`config.mk`:
```
export PLATFORM = asap7
export DESIGN_NAME = data_gen
export DESIGN_NICKNAME = d
export VERILOG_FILES = /design/src/rtl/seg_pkg.sv /design/src/rtl/tick_gen.sv /design/src/rtl/data_gen.sv
export SDC_FILE = /design/constraint.sdc
export NUM_CORES = 1
export LEC_CHECK = 0
export ABC_AREA = 1
export BUFFER_PORTS_ARGS = -buffer_cell BUFx2_ASAP7_75t_R
export CAP_MARGIN = 20
export CELL_PAD_IN_SITES_DETAIL_PLACEMENT = 1
export CELL_PAD_IN_SITES_GLOBAL_PLACEMENT = 1
export CORE_ASPECT_RATIO = 0.7
export CORE_MARGIN = 1
export CORE_UTILIZATION = 46
export CORNER = TC
export CTS_BUF_LIST = BUFx16f_ASAP7_75t_R
export DETAILED_ROUTE_END_ITERATION = 16
export GPL_ROUTABILITY_DRIVEN = 0
export PLACE_DENSITY = 0.8
export SYNTH_ARGS = -nofsm -noshare
export SYNTH_HDL_FRONTEND = slang
export SYNTH_SLANG_ARGS = --single-unit
```
`constraint.sdc`:
```
# times in ps, capacitances in fF
create_clock -name sys_clk -period 280 [get_ports sys_clk]
set_input_delay 42 -clock sys_clk [delete_from_list [all_inputs] [get_ports sys_clk]]
set_output_delay 42 -clock sys_clk [all_outputs]
set_load 0.5 [all_outputs]
```
`src/rtl/seg_pkg.sv`:
```
// Shared widths, default limits and the wrapping increment used by the
// seven-segment test-pattern source.
package seg_pkg;

  localparam int DATA_W = 20;
  localparam int DIGITS = 6;
  localparam int CNT_W  = 23;

  localparam logic [CNT_W-1:0]  CNT_MAX_DEF  = 23'd4_999_999;
  localparam logic [DATA_W-1:0] DATA_MAX_DEF = 20'd999_999;

  // Next counter value, returning to zero once the terminal value is reached.
  function automatic logic [DATA_W-1:0] wrap_inc(input logic [DATA_W-1:0] value,
                                                 input logic [DATA_W-1:0] max_value);
    logic [DATA_W-1:0] result;
    if (value == max_value) begin
      result = 20'd0;
    end else begin
      result = value + 20'd1;
    end
    return result;
  endfunction

endpackage

```
`src/rtl/tick_gen.sv`:
```
// Prescaler producing a one-clock tick every CNT_MAX+1 clocks; the tick is
// registered so it is high in the cycle where the prescaler sits at CNT_MAX.
module tick_gen
  import seg_pkg::*;
#(
  parameter logic [CNT_W-1:0] CNT_MAX = CNT_MAX_DEF
) (
  input  logic sys_clk,
  input  logic sys_rst,
  output logic tick
);

  logic [CNT_W-1:0] cnt_r;
  logic [CNT_W-1:0] cnt_nxt_s;
  logic             tick_r;
  logic             tick_nxt_s;

  // Prescaler next state and early terminal-count decode.
  always_comb begin
    cnt_nxt_s  = cnt_r;
    tick_nxt_s = 1'b0;
    if (cnt_r == CNT_MAX) begin
      cnt_nxt_s = {CNT_W{1'b0}};
    end else begin
      cnt_nxt_s = cnt_r + 23'd1;
    end
    if (cnt_r == (CNT_MAX - 23'd1)) begin
      tick_nxt_s = 1'b1;
    end else begin
      tick_nxt_s = 1'b0;
    end
  end

  // Prescaler and tick registers.
  always_ff @(posedge sys_clk) begin
    if (sys_rst) begin
      cnt_r  <= {CNT_W{1'b0}};
      tick_r <= 1'b0;
    end else begin
      cnt_r  <= cnt_nxt_s;
      tick_r <= tick_nxt_s;
    end
  end

  assign tick = tick_r;

endmodule

```
`src/rtl/data_gen.sv`:
```
// Decimal test-pattern source for the six-digit display: a 0..DATA_MAX counter
// advanced on every prescaler tick, plus constant point/sign and a display enable.
module data_gen
  import seg_pkg::*;
#(
  parameter logic [CNT_W-1:0]  CNT_MAX  = CNT_MAX_DEF,
  parameter logic [DATA_W-1:0] DATA_MAX = DATA_MAX_DEF
) (
  input  logic              sys_clk,
  input  logic              sys_rst,
  output logic [DATA_W-1:0] data,
  output logic [DIGITS-1:0] point,
  output logic              sign,
  output logic              seg_en
);

  logic              tick_s;
  logic [DATA_W-1:0] data_r;
  logic [DATA_W-1:0] data_nxt_s;
  logic [DIGITS-1:0] point_r;
  logic              sign_r;
  logic              seg_en_r;

  tick_gen #(
    .CNT_MAX (CNT_MAX)
  ) u_tick_gen (
    .sys_clk (sys_clk),
    .sys_rst (sys_rst),
    .tick    (tick_s)
  );

  // Data counter advances only on a tick and never exceeds DATA_MAX.
  always_comb begin
    data_nxt_s = data_r;
    if (tick_s) begin
      data_nxt_s = wrap_inc(data_r, DATA_MAX);
    end else begin
      data_nxt_s = data_r;
    end
  end

  // Output registers; the enable rises on the first edge out of reset.
  always_ff @(posedge sys_clk) begin
    if (sys_rst) begin
      data_r   <= {DATA_W{1'b0}};
      point_r  <= {DIGITS{1'b0}};
      sign_r   <= 1'b0;
      seg_en_r <= 1'b0;
    end else begin
      data_r   <= data_nxt_s;
      point_r  <= {DIGITS{1'b0}};
      sign_r   <= 1'b0;
      seg_en_r <= 1'b1;
    end
  end

  assign data   = data_r;
  assign point  = point_r;
  assign sign   = sign_r;
  assign seg_en = seg_en_r;

endmodule

```
======== Word level (Yosys, flattened, before mapping) ========
Cells that the tools add are included.
storage, ports and cells
  bits in read-only memories .............. 0
  memories ................................ 0
  RAM bits ................................ 0
  register bits ........................... 45
  latch bits .............................. 0
  word-level logic and storage cells ...... 13
  bits of input ports ..................... 2
cells by class
  multipliers ............................. 0
  reduce and logical (&&, ||, !) cells .... 1
  multiplexer cells ....................... 3
  bitwise operators ....................... 0
  add/subtract/negate cells ............... 2
  shift-type cells ........................ 0
  eq/ne operators ......................... 3
  div/mod/pow operators ................... 0
  magnitude comparators ................... 0
operators by type and width
  operator                                                          count
  23-bit == test (second input constant)                            2
  23-bit by 1-bit adder with 23-bit output (second input constant)  1
  20-bit by 1-bit adder with 20-bit output (second input constant)  1
  20-bit == test (second input constant)                            1
  20-bit 2-to-1 mux                                                 1
  1-bit 2-to-1 mux                                                  2
  2-bit OR reduction                                                1

======== Logic depth before layout (Yosys ltp) ========
Gate-level depths: netlist (run 1).
  depth in word-level cells ............... 2
  depth in mapped cells ................... 8

======== Cells and area by module ========
A second synthesis (run 1) with hierarchy kept.
unflattened totals
  cells, all modules ...................... 341
  area, all modules ....................... 42.413 um^2
by module, submodules not included
  module    instances  cells each  sequential area each (um^2)  area each (um^2)
  tick_gen  1          167         6.998                        22.439
  data_gen  1          174         6.124                        19.975

======== Least setup slack after synthesis (run 1) ========
Ideal clock, no wire load.
  kind .................................... reg-to-reg
  start point ............................. reg u_tick_gen.cnt_r[0]
  end point ............................... reg u_tick_gen.cnt_r[11]
  arrival time ............................ 242.1 ps
  cell stages (with the launch flop) ...... 7
  setup slack ............................. 18.2 ps
  period minus slack after synthesis ...... 261.8 ps
  library setup time ...................... 19.6 ps
  path buffers ............................ 1
  path through ............................ DFFHQNx1 NOR2x2 NAND3x1 NOR3x1 AOI21x1 BUFx6f AND3x4
on the way
  cells in the longest elaborated chain, start to end .. 2
  elaborated cells between the ends (all ways) .. 3
  classes of those cells .................. 1 x add/sub; 1 x eq/ne; 1 x reduce/logical
ends and longest elaborated chain
  what                                                                              line            source
  from (decl)                                                                       tick_gen.sv:13  logic [CNT_W-1:0] cnt_r;
  from (signal assigned)                                                            tick_gen.sv:37  cnt_r <= {CNT_W{1'b0}};
  from (signal assigned)                                                            tick_gen.sv:40  cnt_r <= cnt_nxt_s;
  branches (longest 2 deep; another with 23-bit by 1-bit adder with 23-bit output)  --
Several ways; the timed one is not identified.
A chain may end at the register's enable or synchronous reset.

======== Worst setup path after layout (run 1) ========
  start point ............................. reg u_tick_gen.cnt_r[3]
  end point ............................... reg u_tick_gen.cnt_r[14]
Same word-level chain as after synthesis.

==> results.md, run 1 <==
- Status: complete, no violations
- Vias per inst: ~6.3
- Die ar.: 127 sq um
- PD cells: 9220 nW/um^2
- FF-to-FF path depth: 6
- Total grt overflow: 0
- CTS Buffer Depth: 2
- Cells resized by post-CTS repair: 0
- Fillers: 602
- Least-Margin Pin Slew: 101 ps
- Clk root buf: BUFx16f
- Post-CTS Setup Bufs: 0
- Row cnt: 28
- Fin Hold WS: 27.4 ps
- First-pass GRT wire length: approximately 1.2 mm
- Worst slack, placed: 24.5 ps
- Max Freq: 3950 MHz
- Post-synthesis adder-cell area fraction: 0%
- Crit path max fanout: 6
- Area of the multi-input gates: roughly 23 sq um
- Crit start category: flip-flop
- Mapped cell area: 39.5 sq um
- Top cell type's share of synthesized area: 33.3%
- Max-cap violations: 0
- Area of the core: 83.3 sq um
- Final setup vio count: 0
- Top post-synthesis cells by count: 51 x INVx1, 51 x NOR2x1, 45 x DFFHQNx1
- Largest net degree at the start of global routing: 14
- Synth Flop Type: DFFHQNx1
- Final min period: 253 ps
- Cts hold-fix bufs: 0
- Synth-to-Final Area Change: 12.8%
- Simple-gate share of the synthesized area: a little over two fifths
- RSZ-0062 raised after global routing: no
- 1st-pass router iterations: 2
- Ant diodes: 0
- CTS tree: done
- Area leader, netlist: DFFHQNx1
- Data required, critical path: 316 ps
- Wire length on M4: 65 um
- Post-layout nets: 360
- CP endpoint kind: flip-flop
- Die span in x: 13.1 um
- Slew headroom: 68.5%
- Skew-Pair Late Insertion Delay: around 41 ps
- Ys async rst share: 0%
- # clock sinks: 45
- CTS clk-pin slew, worst paths: between 10 and 15 ps
- Area after DPL: around 43 sq um
- Reg area: about 13 sq um
- I/O Buffers: 22
- Post-synthesis compound-gate area fraction: between 10% and 20%
- Worst vdd ir: 0.00665 V
- Yosys warns: 1
- Critical Path AT: 289 ps
- Post-synth cell types: 27
- Number of CTS-inserted buffers: 5
- Routed via count: roughly 2600
- Initial Util: 47.4%
- Synthesized instance count: 327
- Fin worst setup slack: 26.8 ps
- Leakage power: approximately 39 nW
- Largest family of logic cells by synthesized area: simple AND/OR/NAND/NOR gates
- WHS Path Cells: 2
- Worst Skew: 3.15 ps
- Final Cell Area: roughly 44 sq um
- Vias in the first global route: 2550
- WL M3: 302 um
- Finished Core Util: 53.4%
- Avg WL per Cell: 1.80 um
- Global Route Usage Sum: 7.49%
- Final wirelength: 745 um
- #FFs+latches synth: 45
- CP Class: flip-flop to flip-flop
- TNS Setup: 0 ps
- Share of post-route cells with drive strength above 1: 22.0%
- Period utilisation layout: 90.4%
- Die Ht: 9.75 um
- Iter 0 DRT Violations: 50
- Post-synthesis sequential area ratio: 33.3%
- Detail Placement HPWL: 597 um
- Synth top area cells: DFFHQNx1 33%, NOR2x1 11%, NAND2x1 9.3%, NAND3x1 6.1%, INVx1 5.7%
- ANT nets after route: 0
- Fin. Hold Viols: 0
- Worst hold path type: input port to flip-flop
- H-tree depth: 2
- Highest metal used: M5
- Wire length on M2: approximately 360 um
- Num ports: 30
- Xor/xnor cell area share of the yosys netlist: 2.44%
- Mean post-synth cell area: 0.121 sq um
- DRC violations left: 0
- Fin. max-slew vios: 0
[cell usage in the layout, fill, tap and decap left out, types with 5 or more instances in the layout]
master,n
BUFx3,8
BUFx16f,5
NOR2x1,51
AO21x1,8
AOI21x1,16
BUFx2,22
OAI21x1,11
OA21x2,6
AND2x4,5
TIELOx1,7
NOR3x1,7
AND3x1,23
AND2x2,9
NAND2x1,42
NAND3x1,15
INVx1,52
DFFHQNx1,45
[area by class of cell]
type	count	area share, %
Clock inverter	3	0.393
Sequential cell	45	29.5
Clock buffer	5	3.61
Tap cell	56	3.67
Inverter	55	5.57
Timing Repair Buffer	30	5.18
Tie cell	7	0.688
Multi-Input combinational cell	214	51.4
[worst max-delay path, cell delays in order (launching register included)]
cell	delay, ps
DFFHQNx1	65
NOR2x1	28
NAND3x1	35
NOR2x1	26
NAND2x1	43
NAND2x1	19
AND3x4	31
[flip-flops by register name, summed over array words and instances (netlist names)]
register / count
u_tick_gen.tick: 1
seg_en: 1
u_tick_gen.cnt_r: 23
data: 20
[per-layer routing]
layer  up-vias  track usage, %
M1        1063               -
M2        1418            20.1
M3         101            12.6
M4          21            2.94
M5           0            1.13
M6           0               0
M7           -               0
[final timing paths]
path | startpoint | end | slack (ps)
setup / recovery | u_tick_gen.cnt_r[3] | u_tick_gen.cnt_r[14] | 27
hold / removal | sys_rst | data[1] | 27
setup reg to reg | u_tick_gen.cnt_r[3] | u_tick_gen.cnt_r[14] | 27
hold reg to reg | data[15] | data[15] | 65
[cells by family after synthesis]
logic type	count (synthesis)
AO/OA/AOI/OAI	43
XOR/XNOR	6
buffers and inverters	67
flip-flops	45
other	1
AND/OR/NAND/NOR	165
[stage by stage]
step	total power [mW]	instances
2_1_floorplan	0.211	333
3_3_place_gp	0.212	407
3_5_place_dp	0.212	407
4_1_cts	0.412	415
5_1_grt	0.419	415
6_report	0.410	415
[power breakdown]
group / switching, mW / internal [mW] / total [mW]
Clock: 0.0765 / 0.126 / 0.203
Combinational: 0.00804 / 0.00475 / 0.0128
Sequential: 0.00137 / 0.193 / 0.195
(Power assumes the default switching activity.)
==> run 2: changes to the inputs <==
- CORE_UTILIZATION: 46 -> 45
- PLACE_DENSITY: 0.8 -> 0.78
- clock period: 280 -> 250 ps (I/O delays scaled with it)
==> results.md, run 2 (synthesized netlist as in run 1, its figures left out) <==
- Status: complete, no violations
- CP endpoint kind: flip-flop
- Crit start category: flip-flop
- Post-layout nets: 390 (+8.3%)
- Vias in the first global route: 2648 (+3.8%)
- Post-route insts no fill: 444 (+7.0%)
- RR Startpoint: u_tick_gen.cnt_r[1]
- Least-Margin Pin Slew: 76.9 ps (-24.0 ps)
- Initial Util: 46.9% (-0.46 points)
- Final wirelength: 767 um (+3.0%)
- Max Freq: 4120 MHz (+4.3%)
- RSZ-0062 raised after global routing: yes
- FF-to-FF path depth: 7 (+1)
- Worst hold path type: input port to flip-flop
- Synth-to-Final Area Change: 19.6%
- Number of CTS-inserted buffers: 5 (unchanged)
- Data required, critical path: 278 ps (-38 ps)
- H-tree depth: 2 (unchanged)
- Iter 0 DRT Violations: 44 (-12%)
- Critical Path Start: u_tick_gen.cnt_r[1]
- I/O Buffers: 22 (unchanged)
- TNS Setup: 0 ps (unchanged)
- Routed via count: 2711 (+4.1%)
- Avg WL per Cell: 1.73 um (-3.8%)
- Reg2reg setup slack: 7 ps (-20 ps)
- Skew-Pair Late Insertion Delay: 41 ps (about the same)
- CTS Buffer Depth: 2 (unchanged)
- Final min period: 243 ps (-10.3 ps)
- Die span in x: 13.2 um (+0.93%)
- Slew headroom: 76.0% (+7.5 points)
- CTS tree: done
- Max-cap violations: 0 (unchanged)
- Die ar.: 130 sq um (+1.8%)
- 1st-pass router iterations: 3 (+1)
- Dpl cells: 437 (+7.4%)
- Ant diodes: 0 (unchanged)
- Worst vdd ir: 0.00612 V (-8.1%)
- Area after DPL: 45.4 sq um (+6.3%)
- Max reg flops: 23 (unchanged)
- Largest net degree at the start of global routing: 14 (unchanged)
- Detail Placement HPWL: 629 um (+5.4%)
- Worst Skew: 2.99 ps (-0.163 ps)
- Most flops, register: u_tick_gen.cnt_r
- WHS Endpoint: data[1]
- Clk root buf: BUFx16f
- Vias per inst: 6.11 (-2.7%)
- Final setup vio count: 0 (unchanged)
- Finished Core Util: 56.1% (+2.7 points)
- # clock sinks: 45 (unchanged)
- Crit path max fanout: 3 (-3)
- DRC violations left: 0 (unchanged)
- Area of the core: 84.1 sq um (+0.98%)
- Post-CTS Setup Bufs: 0 (unchanged)
- CP Class: flip-flop to flip-flop
- Total grt overflow: 0 (unchanged)
- Num ports: 30 (unchanged)
- Reg-to-reg critical path endpoint: u_tick_gen.cnt_r[11]
- Period utilisation layout: 97.2% (+6.7 points)
- Die Ht: 9.83 um (+0.88%)
- Wire length on M2: 377 um (+3.6%)
- Wire length on M4: 57 um (-12%)
- Share of post-route cells with drive strength above 1: 28.6% (+6.6 points)
- Fin. Hold Viols: 0 (unchanged)
- Global Route Usage Sum: 7.46% (-0.026 points)
- Row cnt: 28 (unchanged)
- First-pass GRT wire length: 1.25 mm (+2.3%)
- Highest metal used: M5
- Fin worst setup slack: 7.12 ps (-19.7 ps)
- CTS clk-pin slew, worst paths: 12 ps (about the same)
- ANT nets after route: 0 (unchanged)
- WHS Path Cells: 2 (unchanged)
- PD cells: 9750 nW/um^2 (+5.8%)
- Critical Path AT: 271 ps (-18 ps)
- Hold wc startpoint: sys_rst
- WL M3: 323 um (+7.0%)
- Most frequent cells in the layout: 51 x INVx1, 51 x NOR2x1, 44 x DFFHQNx1, 41 x NAND2x1, 37 x BUFx3
- Worst slack, placed: 7.98 ps (-16.5 ps)
- Fin. max-slew vios: 0 (unchanged)
- Final Cell Area: 47.2 sq um (+6.1%)
- Fin Hold WS: 22.7 ps (-4.77 ps)
- Pwr Total: 0.460 mW (+12%)
- Leakage power: 44.8 nW (+16%)
run 2: cell types whose count changed in the layout (fill, tap and decap cells not counted):
cell	delta
INVx1	-1
DFFHQNx1	-1
BUFx6f	+1
DFFHQNx2	+1
BUFx3	+29
NAND2x2	+1
NAND2x1	-1
run 2: how the worst max path moves through the flow:
stage / endpoint / cells after the start
floorplan: u_tick_gen.cnt_r[11] / 8
global placement: u_tick_gen.cnt_r[9] / 7
detailed placement: u_tick_gen.cnt_r[14] / 7
CTS: u_tick_gen.cnt_r[14] / 7
global route: u_tick_gen.cnt_r[20] / 8
finish: u_tick_gen.cnt_r[11] / 7
run 2: layout make-up:
class	count	area [sq um]
clock buffers	5	1.60
flip-flops and latches	45	13.1
well taps	56	1.63
repair buffers	60	4.99
inverters	55	2.48
fillers	644	36.9
tie cells	7	0.306
clock inverters	2	0.131
multi-input cells	214	22.9
run 2: power breakdown:
group          switching, mW  total [mW]  internal [mW]
Clock                 0.0850       0.226          0.141
Combinational        0.00983      0.0167        0.00688
Sequential           0.00121       0.218          0.217
run 2: routing by layer:
| metal | up-vias | track usage [%] |
|---|---|---|
| M7 | - | 0 |
| M6 | 0 | 0 |
| M5 | 0 | 1.13 |
| M4 | 15 | 2.21 |
| M3 | 102 | 13.2 |
| M2 | 1472 | 19.9 |
| M1 | 1122 | - |
run 2: critical path, stage by stage (launching register included):
cell and delay [ps]:
DFFHQNx1 65, NOR2x2 19, NAND3x1 22, BUFx3 25, NOR2x1 18, NAND2x1 27
BUFx3 27, AND3x4 26
run 2: what timing repair did:
item / in CTS / in global routing
endpoints found under the setup margin: 0 / 2
gates resized for setup: 0 / 1
hold buffers: 0 / 0
